### config.mk
export PLATFORM = ihp-sg13g2
export DESIGN_NAME = pool_window_reader
export DESIGN_NICKNAME = d
export VERILOG_FILES = /design/src/rtl/pool_pkg.sv /design/src/rtl/pool_reduce.sv /design/src/rtl/pool_window_reader.sv
export SDC_FILE = /design/constraint.sdc
export NUM_CORES = 1
export LEC_CHECK = 0
export BUFFER_PORTS_ARGS = -buffer_cell sg13g2_buf_2
export CAP_MARGIN = 10
export CORE_ASPECT_RATIO = 1.75
export CORE_MARGIN = 20
export CORE_UTILIZATION = 40
export CTS_CLUSTER_DIAMETER = 100
export DETAILED_ROUTE_END_ITERATION = 8
export REMOVE_ABC_BUFFERS = 1
export SYNTH_ARGS = -nofsm -noshare
export SYNTH_HDL_FRONTEND = slang
export SYNTH_HIERARCHICAL = 1
export SYNTH_SLANG_ARGS = --single-unit
### constraint.sdc
create_clock -name clk -period 1.6 [get_ports clk]
set_input_delay 0.08 -clock clk [delete_from_list [all_inputs] [get_ports clk]]
set_output_delay 0.08 -clock clk [all_outputs]
set_load 0.05 [all_outputs]
### src/rtl/pool_pkg.sv
// Shared types and default sizing for the pooling window reader.
package pool_pkg;

  typedef enum logic [1:0] {
    IDLE  = 2'd0,
    READ  = 2'd1,
    DRAIN = 2'd2,
    OUT   = 2'd3
  } state_t;

  localparam int DATA_WIDTH_DEF = 16;
  localparam int REG_NUM_DEF    = 16;
  localparam int ADDR_WIDTH_DEF = 4;
  localparam int WIN_SIZE_DEF   = 4;
  localparam int WIN_LOG2       = $clog2(WIN_SIZE_DEF);

endpackage

### src/rtl/pool_reduce.sv
// Window accumulator: signed max, or signed sum with arithmetic-shift average
// when built with POOL_AVG_EN.
module pool_reduce #(
  parameter int DATA_WIDTH = 16,
  parameter int WIN_LOG2   = 2
) (
  input  logic                  clk,
  input  logic                  rst,
  input  logic                  load,
  input  logic                  acc_en,
  input  logic                  mode,
  input  logic [DATA_WIDTH-1:0] din,
  output logic [DATA_WIDTH-1:0] result
);

`ifdef POOL_AVG_EN
  localparam bit AVG = 1'b1;
`else
  localparam bit AVG = 1'b0;
`endif
  // Sum mode needs log2(window) guard bits so the total cannot overflow.
  localparam int ACC_W = DATA_WIDTH + (AVG ? WIN_LOG2 : 0);

  logic signed [ACC_W-1:0] din_ext;
  logic signed [ACC_W-1:0] acc_p2;

  assign din_ext = ACC_W'($signed(din));

`ifdef POOL_AVG_EN
  function automatic logic [DATA_WIDTH-1:0] avg_trunc(input logic signed [ACC_W-1:0] sum);
    logic signed [ACC_W-1:0] shifted;
    shifted = sum >>> WIN_LOG2;
    return shifted[DATA_WIDTH-1:0];
  endfunction

  always_ff @(posedge clk or posedge rst) begin
    if (rst) begin
      acc_p2 <= '0;
    end else if (load) begin
      acc_p2 <= din_ext;
    end else if (acc_en) begin
      if (mode)
        acc_p2 <= acc_p2 + din_ext;
      else if (din_ext > acc_p2)
        acc_p2 <= din_ext;
    end
  end

  assign result = mode ? avg_trunc(acc_p2) : acc_p2[DATA_WIDTH-1:0];
`else
  logic unused_mode;
  assign unused_mode = mode;

  always_ff @(posedge clk or posedge rst) begin
    if (rst) begin
      acc_p2 <= '0;
    end else if (load) begin
      acc_p2 <= din_ext;
    end else if (acc_en && (din_ext > acc_p2)) begin
      acc_p2 <= din_ext;
    end
  end

  assign result = acc_p2[DATA_WIDTH-1:0];
`endif

endmodule

### src/rtl/pool_window_reader.sv
// Walks a wrapping window of register addresses and reduces the returned data
// to one value on a valid/ready output. POOL_AVG_EN adds avg_sel (average mode).
module pool_window_reader
  import pool_pkg::*;
#(
  parameter int DATA_WIDTH = DATA_WIDTH_DEF,
  parameter int REG_NUM    = REG_NUM_DEF,
  parameter int ADDR_WIDTH = ADDR_WIDTH_DEF,
  parameter int WIN_SIZE   = WIN_SIZE_DEF
) (
  input  logic                  clk,
  input  logic                  rst,
  input  logic                  start,
`ifdef POOL_AVG_EN
  input  logic                  avg_sel,
`endif
  input  logic [ADDR_WIDTH-1:0] base_adrs,
  output logic [ADDR_WIDTH-1:0] rd_adrs,
  input  logic [DATA_WIDTH-1:0] rd_data,
  output logic [DATA_WIDTH-1:0] pool_out,
  output logic                  pool_valid,
  input  logic                  pool_ready,
  output logic                  busy,
  output logic                  done
);

  localparam int WLOG2 = $clog2(WIN_SIZE);
  localparam logic [ADDR_WIDTH-1:0] CNT_LAST = ADDR_WIDTH'(WIN_SIZE - 1);

  state_t                state_p0;
  logic [ADDR_WIDTH-1:0] base_p0;
  logic [ADDR_WIDTH-1:0] cnt_p0;
  logic                  mode_p0;
  logic                  vld_p1;
  logic                  load_p1;

  always_ff @(posedge clk or posedge rst) begin
    if (rst) begin
      state_p0   <= IDLE;
      base_p0    <= '0;
      cnt_p0     <= '0;
      mode_p0    <= 1'b0;
      vld_p1     <= 1'b0;
      load_p1    <= 1'b0;
      pool_valid <= 1'b0;
      done       <= 1'b0;
    end else begin
      // Stage p1: the register file answers one cycle after each READ address.
      vld_p1  <= (state_p0 == READ);
      load_p1 <= (state_p0 == READ) && (cnt_p0 == '0);
      done    <= 1'b0;
      case (state_p0)
        IDLE: begin
          if (start) begin
            base_p0  <= base_adrs;
            cnt_p0   <= '0;
`ifdef POOL_AVG_EN
            mode_p0  <= avg_sel;
`else
            mode_p0  <= 1'b0;
`endif
            state_p0 <= READ;
          end
        end
        READ: begin
          cnt_p0 <= cnt_p0 + 1'b1;
          if (cnt_p0 == CNT_LAST)
            state_p0 <= DRAIN;
        end
        DRAIN: begin
          state_p0   <= OUT;
          pool_valid <= 1'b1;
        end
        OUT: begin
          if (pool_ready) begin
            state_p0   <= IDLE;
            pool_valid <= 1'b0;
            done       <= 1'b1;
          end
        end
        default: state_p0 <= IDLE;
      endcase
    end
  end

  assign rd_adrs = (state_p0 == READ)
                   ? ADDR_WIDTH'((32'(base_p0) + 32'(cnt_p0)) % REG_NUM)
                   : '0;
  assign busy    = (state_p0 != IDLE);

  pool_reduce #(
    .DATA_WIDTH (DATA_WIDTH),
    .WIN_LOG2   (WLOG2)
  ) u_reduce (
    .clk    (clk),
    .rst    (rst),
    .load   (load_p1),
    .acc_en (vld_p1),
    .mode   (mode_p0),
    .din    (rd_data),
    .result (pool_out)
  );

endmodule

Word level (Yosys, flattened, before mapping)

Index checks and enable logic that the tools add are counted.
W data, S select, Z words.

Flip-flop bits (word level): 30
Input bits: 24
Output and inout port bits: 23
Logic and storage cells: 43

Add/subtract/negate cells: 2
Order comparisons: 1
Eq/ne operators: 7
Muxes and demuxes: 13
Reductions and logical operators: 12

Operators by type and width:

| cell                  | number |
|---|---|
| $mux W16              | 2 |
| $gt A16 B16 Y1        | 1 |
| $mux W4               | 2 |
| $pmux W2 S4           | 1 |
| $pmux W4 S2           | 1 |
| $reduce_bool A2 Y1    | 4 |
| $mux W2               | 3 |
| $ne A2 B2 Y1 const B  | 3 |
| $reduce_and A2 Y1     | 3 |
| $add A4 B1 Y4 const B | 1 |
| $add A4 B4 Y4         | 1 |
| $eq A2 B2 Y1 const B  | 2 |
| $eq A4 B2 Y1 const B  | 1 |
| $logic_not A4 Y1      | 1 |
| $mux W1               | 3 |
| $reduce_and A3 Y1     | 1 |
| $eq A2 B1 Y1 const B  | 1 |
| $logic_and A1 B1 Y1   | 2 |
| $logic_not A2 Y1      | 1 |
| $pmux W1 S2           | 1 |

Longest topological paths before layout

Gate-level depths: netlist of run 1.

Word-level depth: 4
Depth in mapped cells: 9
Gate-level depth less buffers: 7

Cells and area by module

Netlist of run 1, hierarchy kept.

By module, submodules not included:

| module             | instances | cells an instance | area an instance (um^2) | sequential area each (um^2) |
|---|---|---|---|---|
| pool_reduce        | 1         | 229               | 2926.6                  | 783.8 |
| pool_window_reader | 1         | 76                | 1384.2                  | 685.8 |

Worst setup path before layout of run 1

Ideal clock, no wire load.

Kind: register -> register
Start point: register u_reduce.acc_p2[7] (netlist: u_reduce/result[7])
End point: register u_reduce.acc_p2[0] (netlist: u_reduce/result[0])
Library setup time: 0.132 ns
Arrival: 1.257 ns
Required time: 1.468 ns
Slack: 0.211 ns
Stages on the path, launching flop included: 10
Path buffers: 2
Period minus slack after synthesis: 1.389 ns
Cells stage by stage: dfrbpq_1 nand2b_2 nand4_1 nor3_2 o21ai_1 a21o_1 buf_4 buf_16 a21oi_2 nand4_1

Cells in the longest elaborated chain, start to end: 3

Ends and longest elaborated chain:

| what                                | RTL line          | text |
|---|---|---|
| start, declared                     | pool_reduce.sv:25 | `logic signed [ACC_W-1:0] acc_p2;` |
| start signal, assigned              | pool_reduce.sv:58 | `acc_p2 <= din_ext;` |
| start signal, assigned              | pool_reduce.sv:60 | `acc_p2 <= din_ext;` |
| $gt A16 B16 Y1                      | pool_reduce.sv:59 | `end else if (acc_en && (din_ext > acc_p2)) begin` |
| $logic_and A1 B1 Y1                 | pool_reduce.sv:59 |  |
| $reduce_bool A2 Y1 (no source line) | -                 |  |

No other way between the ends.
A chain may end at the register's enable or synchronous reset.

Final worst setup path of run 1

Start point: register u_reduce.acc_p2[8] (netlist: u_reduce/result[8])
End point: register u_reduce.acc_p2[11] (netlist: u_reduce/result[11])

The elaborated chain is that of the path after synthesis.

==> metrics, run 1 <==
I/O pin cnt 47; max-fanout violation count 0; crit path capture u_reduce/result[11]; unrepaired setup endpoints after global routing no; root buffer cell buf_4; period utilisation layout between 90% and 100%; CTS Buf Count 9; worst skew pair latency 0.22 ns; Area growth syn-to-layout 11.4%; R2R Setup Slk roughly 0.11 ns; final setup fails 0; Worst-path clk slew around 0.040 ns; post-DP HPWL just over 7 mm; area of the core 10400 µm²; number of nets in the layout 394; Metal2 Usage GRT about 18%; Max transition margin between 80% and 90%; Cell Int Power 2.64 mW; critical path class reg2reg; Leak 364 nW; first-pass GRT wire length between 10 and 15 mm; global route overflow 0; global routing usage on Metal4 0%; Hold Buf Count CTS 0; DRT Pass-1 Iters 4; Overall Global Routing Usage roughly 6.2%; initial antenna violation count 0; Reg2Reg Depth 9; YS warnings 4; worst setup path start u_reduce/result[8]; hold path startpoint pool_ready; FP Rows 35; clock share of power between 8 and 9%; gpl congestion between 0.5 and 0.6; layout cell share with drive strength beyond 1 21.4%; Final WS setup between 0.1 and 0.15 ns; htree depth 3; CP Depth 9; CP delay by family, top simple AND/OR/NAND/NOR gates; Max Freq 671 MHz; TritonCTS clock tree done; CP max stage cell dfrbpq_1; detailed-route DRC error count 0; CP bufs+invs 2; total power 4.63 mW; PwrDens just under 1000 nW/µm²; required time worst endpoint ~1.7 ns; synthesized area 4300 µm²; ANT cells 0; Place WS approximately 0.10 ns; Critical Path Start Type flip-flop; Hold Violations, Final 0; fin. max-slew vios 0; Layout Utilization 46.3%; DR WL/cell approximately 24 µm; Data arrival, critical path 1.58 ns; GRT busiest layer Metal2; pin count of the biggest net entering global routing 9; via-per-instance ratio approximately 6.4; Synth Instances around 300; Port Buf Inserts 46; die area 21000 µm²; setup TNS 0 ns; clk_skew 0.00858 ns; number of vias in the routed layout 2359; Switching Power between 1.5 and 2 mW; worst-path fanout max 7; worst stage delay on the critical path 0.22 ns; CTS max path bufs 2; critical-path cell list xnor2_1 > nand4_1 > nor3_2 > o21ai_1 > a21o_1 > buf_8 > buf_8 > a21oi_2 > nand4_1; Post-CTS Resized 0; Starting Density ~42%; Design Area, Final ~4800 µm²; number of global-route vias before repair about 2200; tap cells 0; Comb power frac 52.7%; Worst Max-Slew Pin Slew 0.287 ns; placed instance area between 4000 and 5000 µm²; remaining antenna violation count 0; Crit Reg-Reg Startpoint u_reduce/result[8]; maxcap violations 0; Die W ~120 µm; Hold Path Class in2reg; layout filler cell count between 600 and 700; min Tclk post-route around 1.5 ns; clk sinks 30; Initial DRC Count between 100 and 150; Critical Path End Type flip-flop; Metal3 Use GR under 10%; total setup buffers inserted after CTS 0; outcome complete, no violations; Routed WL 9.06 mm; RR Endpoint u_reduce/result[11]; Seq pwr share 38.7%; Vert. Die Dim 177 µm; peak supply drop slightly above 8 mV; switching portion of total power between 40% and 50%; mean area per synthesized cell between 10 and 15 µm²
## worst register-to-register path: stages (launching register included)
cell	delay, ns
dfrbpq_1	0.22
xnor2_1	0.11
nand4_1	0.15
nor3_2	0.18
o21ai_1	0.12
a21o_1	0.21
buf_8	0.12
buf_8	0.09
a21oi_2	0.06
nand4_1	0.10
## final cells by class
| class | instances | area, µm² | area share (%) |
|---|---|---|---|
| repair buffers | 79 | 700 | 14.6 |
| clock inverters | 2 | 10.9 | 0.227 |
| flip-flops and latches | 30 | 1470 | 30.6 |
| multi-input cells | 236 | 2390 | 49.9 |
| clock buffers | 9 | 131 | 2.72 |
| inverters | 14 | 90.7 | 1.89 |
## power by group through the flow
stage	sequential, mW	clock, mW	combinational (mW)
2_1_floorplan	2.13	0	1.38
3_3_place_gp	1.80	0	2.40
3_5_place_dp	1.81	0	2.43
4_1_cts	1.80	0.414	2.45
5_1_grt	1.84	0.444	2.65
6_report	1.79	0.400	2.44
## cell usage in the layout, fill, tap and decap left out, types with 8 or more instances in the layout
cell type and instances:
o21ai_1 11, buf_4 10, nand3_1 19, nor2b_1 8, nand4_1 35, buf_1 28, xnor2_1 9, a21oi_1 26
buf_2 48, dfrbpq_1 30, nor2_1 24, a21oi_2 12, nand2_1 28, nand2b_1 28, inv_1 14
## registers in the layout, summed over array words and instances, names as in the netlist
| name | flops |
|---|---|
| load_p1 | 1 |
| base_p0 | 4 |
| cnt_p0 | 4 |
| u_reduce/result | 16 |
| done | 1 |
| pool_valid | 1 |
| state_p0 | 2 |
| vld_p1 | 1 |
## worst min-delay path by stage
stage	endpoint	slack (ns)	cells past startpoint
2_1_floorplan	done	0.18	2
3_3_place_gp	done	0.26	3
3_5_place_dp	done	0.26	3
4_1_cts	done	0.02	3
5_1_grt	done	0.02	3
6_report	done	0.03	3
## layer usage
layer	up-vias	routed length, µm
Metal1	1223	-
Metal2	1074	5240
Metal4	0	257
Metal5	-	0
Metal3	62	3570
## through the flow
step,std cells,hold slack [ns]
finish,370,0.0341
global route,370,0.0173
CTS,370,0.0201
detailed placement,359,0.259
global placement,359,0.259
floorplan,280,0.179
No activity file was read; power rests on OpenSTA's default activity.
==> run 2, diff against run 1 <==
--- a/config.mk
+++ b/config.mk
@@ -10,8 +10,9 @@
 export CORE_ASPECT_RATIO = 1.75
 export CORE_MARGIN = 20
 export CORE_UTILIZATION = 40
-export CTS_CLUSTER_DIAMETER = 100
+export CTS_CLUSTER_DIAMETER = 80
 export DETAILED_ROUTE_END_ITERATION = 8
+export MAX_ROUTING_LAYER = Metal4
 export REMOVE_ABC_BUFFERS = 1
 export SYNTH_ARGS = -nofsm -noshare
 export SYNTH_HDL_FRONTEND = slang
==> metrics, run 2 (same netlist as run 1, synthesis figures left out) <==
DRT Pass-1 Iters 4; min Tclk post-route about 1.5 ns; global route overflow 0; switching portion of total power 42.8%; number of vias in the routed layout approximately 2300; Comb power frac between 50% and 60%; ANT cells 0; PwrDens between 900 and 1000 nW/µm²; Worst-path clk slew roughly 0.04 ns; Cell Int Power approximately 2.6 mW; number of nets in the layout between 300 and 400; Reg2Reg Depth 9; routed wl Metal3 between 3 and 4 mm; Post-CTS Resized 0; worst skew pair latency between 0.2 and 0.25 ns; Hold Violations, Final 0; Data arrival, critical path ~1.6 ns; gpl congestion ~0.63; Metal4 wire len roughly 550 µm; Switching Power approximately 2 mW; period utilisation layout just over 90%; fin cells 370; Worst Max-Slew Pin Slew ~0.29 ns; I/O pin cnt 47; Max Freq roughly 670 MHz; clock share of power under 10%; first-pass GRT wire length 14.3 mm; Overall Global Routing Usage around 8.6%; Hold Buf Count CTS 0; most frequent cells in the layout buf_2 (48), nand4_1 (35), dfrbpq_1 (30); unrepaired setup endpoints after global routing no; DR WL/cell 24.4 µm; Routed WL ~9 mm; clk_skew between 0.006 and 0.007 ns; Critical Path End Type flip-flop; FP Rows 35; clk sinks 30; Critical Path Start Type flip-flop; maxcap violations 0; Die W 118 µm; Design Area, Final approximately 4800 µm²; critical path class reg2reg; initial antenna violation count 0; tap cells 0; post-DP HPWL about 7.1 mm; Metal2 wire length 4.99 mm; commonest non-fill, non-tap cell in the layout buf_2; fin. max-slew vios 0; Port Buf Inserts between 40 and 50; htree depth 3; Vert. Die Dim ~180 µm; Post-Place Cells between 300 and 400; CP max stage cell dfrbpq_1; Max transition margin 88.5%; Hold Path Class in2reg; Starting Density 41.6%; remaining antenna violation count 0; Area growth syn-to-layout 11.4%; Initial DRC Count ~100; Largest register FFs 16; peak supply drop about 8.2 mV; Seq pwr share 38.7%; required time worst endpoint ~1.7 ns; CTS max path bufs 2; outcome complete, no violations; max-fanout violation count 0; pin count of the biggest net entering global routing 9; die area 21000 µm²; critical-path cell list xnor2_1 > nand4_1 > nor3_2 > o21ai_1 > a21o_1 > buf_8 > buf_8 > a21oi_2 > nand4_1; layout cell share with drive strength beyond 1 between 20% and 30%; total setup buffers inserted after CTS 0; worst-path fanout max 7; area of the core 10400 µm²; Leak between 300 and 400 nW; placed instance area 4650 µm²; TritonCTS clock tree done; Layout Utilization about 46%; via-per-instance ratio roughly 6.3; worst hold slack approximately 0.033 ns; final setup fails 0; number of global-route vias before repair 2218; detailed-route DRC error count 0; root buffer cell buf_4; CTS Buf Count 9; Worst Hold Depth 3; worst stage delay on the critical path approximately 0.22 ns
-- run 2: area by class of cell --
type | instances | area, µm²
timing repair buffer | 79 | 700
multi-input combinational | 236 | 2390
inverter | 14 | 90.7
clock buffer | 9 | 131
clock inverter | 2 | 10.9
sequential | 30 | 1470
fill | 665 | 5560
-- run 2: final timing paths --
kind | slack, ns | start | end
hold reg to reg | 0.33 | pool_valid | pool_valid
max in group asynchronous | 1.09 | rst | base_p0[0]
hold / removal | 0.03 | pool_ready | done
setup / recovery | 0.11 | u_reduce/result[8] | u_reduce/result[11]
min in group asynchronous | 0.12 | rst | u_reduce/result[14]
setup reg to reg | 0.11 | u_reduce/result[8] | u_reduce/result[11]
-- run 2: through the flow --
| stage | setup TNS [ns] | worst slack, ns | power [mW] |
|---|---|---|---|
| 2_1_floorplan | -3.72 | -0.237 | 3.51 |
| 3_3_place_gp | 0 | 0.133 | 4.21 |
| 3_5_place_dp | 0 | 0.102 | 4.24 |
| 4_1_cts | 0 | 0.0941 | 4.66 |
| 5_1_grt | 0 | 0.0118 | 4.94 |
| 6_report | 0 | 0.109 | 4.62 |
-- run 2: power by group through the flow --
stage	clock, mW	combinational, mW	sequential [mW]
finish	0.397	2.44	1.79
global route	0.444	2.65	1.84
CTS	0.414	2.45	1.80
detailed placement	0	2.43	1.81
global placement	0	2.40	1.80
floorplan	0	1.38	2.13
-- run 2: per-layer routing --
metal	track usage [%]	part of all wire [%]
Metal4	0	6.1
Metal3	7.76	39
Metal5	-	0
Metal2	18.4	55
-- run 2: worst max-delay path, delay by kind of cell, from the launching register on --
| family | cells | cell delay (ns) |
|---|---|---|
| AOI/OAI and AO/OA | 3 | 0.39 |
| and+or+nand+nor | 3 | 0.43 |
| buffers and inverters | 2 | 0.21 |
| xor gates and xnor gates | 1 | 0.11 |
| DFF | 1 | 0.22 |
==> run 3, diff against run 2 <==
--- a/config.mk
+++ b/config.mk
@@ -5,6 +5,7 @@
 export SDC_FILE = /design/constraint.sdc
 export NUM_CORES = 1
 export LEC_CHECK = 0
+export ABC_AREA = 1
 export BUFFER_PORTS_ARGS = -buffer_cell sg13g2_buf_2
 export CAP_MARGIN = 10
 export CORE_ASPECT_RATIO = 1.75
@@ -12,6 +13,7 @@
 export CORE_UTILIZATION = 40
 export CTS_CLUSTER_DIAMETER = 80
 export DETAILED_ROUTE_END_ITERATION = 8
+export GPL_ROUTABILITY_DRIVEN = 1
 export MAX_ROUTING_LAYER = Metal4
 export REMOVE_ABC_BUFFERS = 1
 export SYNTH_ARGS = -nofsm -noshare
==> metrics, run 3 <==
clk sinks 30; ANT cells 0; I/O pin cnt between 40 and 50; via-per-instance ratio 5.20; Worst-path clk slew 0.04 ns; Vert. Die Dim 161 µm; period utilisation layout between 90% and 100%; Worst Hold Depth 3; unrepaired setup endpoints after global routing no; tap cells 0; Max transition margin between 80% and 90%; Crit Reg-Reg Startpoint u_reduce/result[14]; Starting Density between 40 and 50%; fin. max-slew vios 0; total power 4.01 mW; Design Area, Final just under 4000 µm²; area of the core roughly 8000 µm²; initial antenna violation count 0; min Tclk post-route 1.46 ns; CP max stage cell dfrbpq_1; RR Endpoint u_reduce/result[5]; Hold Path Class in2reg; number of nets in the layout 320; DR WL/cell between 20 and 25 µm; required time worst endpoint roughly 1.7 ns; layout cell share with drive strength beyond 1 about a third; CP delay by family, top simple AND/OR/NAND/NOR gates; CP bufs+invs 2; peak supply drop roughly 9 mV; Leak between 200 and 300 nW; YS warnings 4; FP Rows 31; CTS Buf Count 9; Die W roughly 110 µm; CTS max path bufs 2; synthesized area between 3000 and 4000 µm²; setup TNS 0 ns; total setup buffers inserted after CTS 0; crit path capture u_reduce/result[5]; Synth Instances approximately 230; global route overflow 0; gpl congestion roughly 0.64; root buffer cell buf_4; clk_skew 0.00643 ns; commonest non-fill, non-tap cell in the layout buf_2; remaining antenna violation count 0; outcome complete, no violations; Critical Path Start Type flip-flop; Port Buf Inserts 46; most used cell, CP nand2_2; critical-path cell list inv_4 > nand2_2 > o21ai_1 > nor3_2 > nand3_1 > nor3_2 > nor2b_2 > a21oi_2 > nand2_2 > nand2_2 > buf_8 > nand2_1 > nand2_1; most frequent cells in the layout buf_2 (46), nand2_1 (39), dfrbpq_1 (30); Hold Violations, Final 0; Critical Path End Type flip-flop; Reg2Reg Depth 13; detailed-route DRC error count 0; post-DP HPWL approximately 5.3 mm; number of vias in the routed layout between 1500 and 2000; Largest register FFs 16; Area growth syn-to-layout 18.3%; Initial DRC Count 68; pin count of the biggest net entering global routing 9; worst stage delay on the critical path between 0.2 and 0.25 ns; R2R Setup Slk about 0.14 ns; Max Freq 684 MHz; Data arrival, critical path 1.56 ns; Overall Global Routing Usage around 7.5%; CP Depth 13; number of global-route vias before repair between 1500 and 2000; worst setup path start u_reduce/result[14]; first-pass GRT wire length 9.86 mm; Post-CTS Resized 0; Hold Buf Count CTS 0; Worst Max-Slew Pin Slew 0.300 ns; htree depth 3; die area between 15000 and 20000 µm²; mean area per synthesized cell 14.3 µm²; critical path class reg2reg; final setup fails 0; DRT Pass-1 Iters 4; PwrDens 1020 nW/µm²; TritonCTS clock tree done; worst skew pair latency roughly 0.22 ns; placed instance area approximately 3800 µm²; Routed WL roughly 6.3 mm; worst-path fanout max 7; maxcap violations 0; max-fanout violation count 0
[run 3: layout make-up]
type                       instances  area (µm²)
timing repair buffer              57         521
clock buffer                       9         131
inverter                          28         181
multi-input combinational        170        1620
sequential                        30        1470
clock inverter                     2        10.9
fill                             494        4110
[run 3: through the flow]
| step | hold WS [ns] | setup slack, ns | instances | util (%) |
|---|---|---|---|---|
| floorplan | 0.172 | 0.0835 | 228 | - |
| global route | 0.00955 | 0.0209 | 296 | 48.9 |
| global placement | 0.256 | 0.180 | 285 | 47.1 |
| finish | 0.0290 | 0.138 | 296 | 48.9 |
| CTS | 0.0194 | 0.122 | 296 | 48.9 |
| detailed placement | 0.254 | 0.152 | 285 | 47.1 |
[run 3: worst min path at each step]
stage,from,to
floorplan,rd_data[0],u_reduce/result[0]
global placement,rd_data[13],u_reduce/result[13]
detailed placement,pool_ready,done
CTS,pool_ready,done
global route,rd_data[2],u_reduce/result[2]
finish,pool_ready,done
[run 3: worst min-delay path, cell delays in order]
cell and delay, ns:
buf_2 0.06, nand2_1 0.04, nor2_1 0.03
[run 3: power breakdown]
part	internal [mW]	switching, mW
Combinational	0.691	1.18
Clock	0.209	0.183
Sequential	1.52	0.222
Total	2.42	1.59
[run 3: layer usage]
layer / wire length (µm) / GRT usage (%)
Metal5: 0 / -
Metal4: 47 / 0
Metal3: 2340 / 7.32
Metal2: 3950 / 15.1
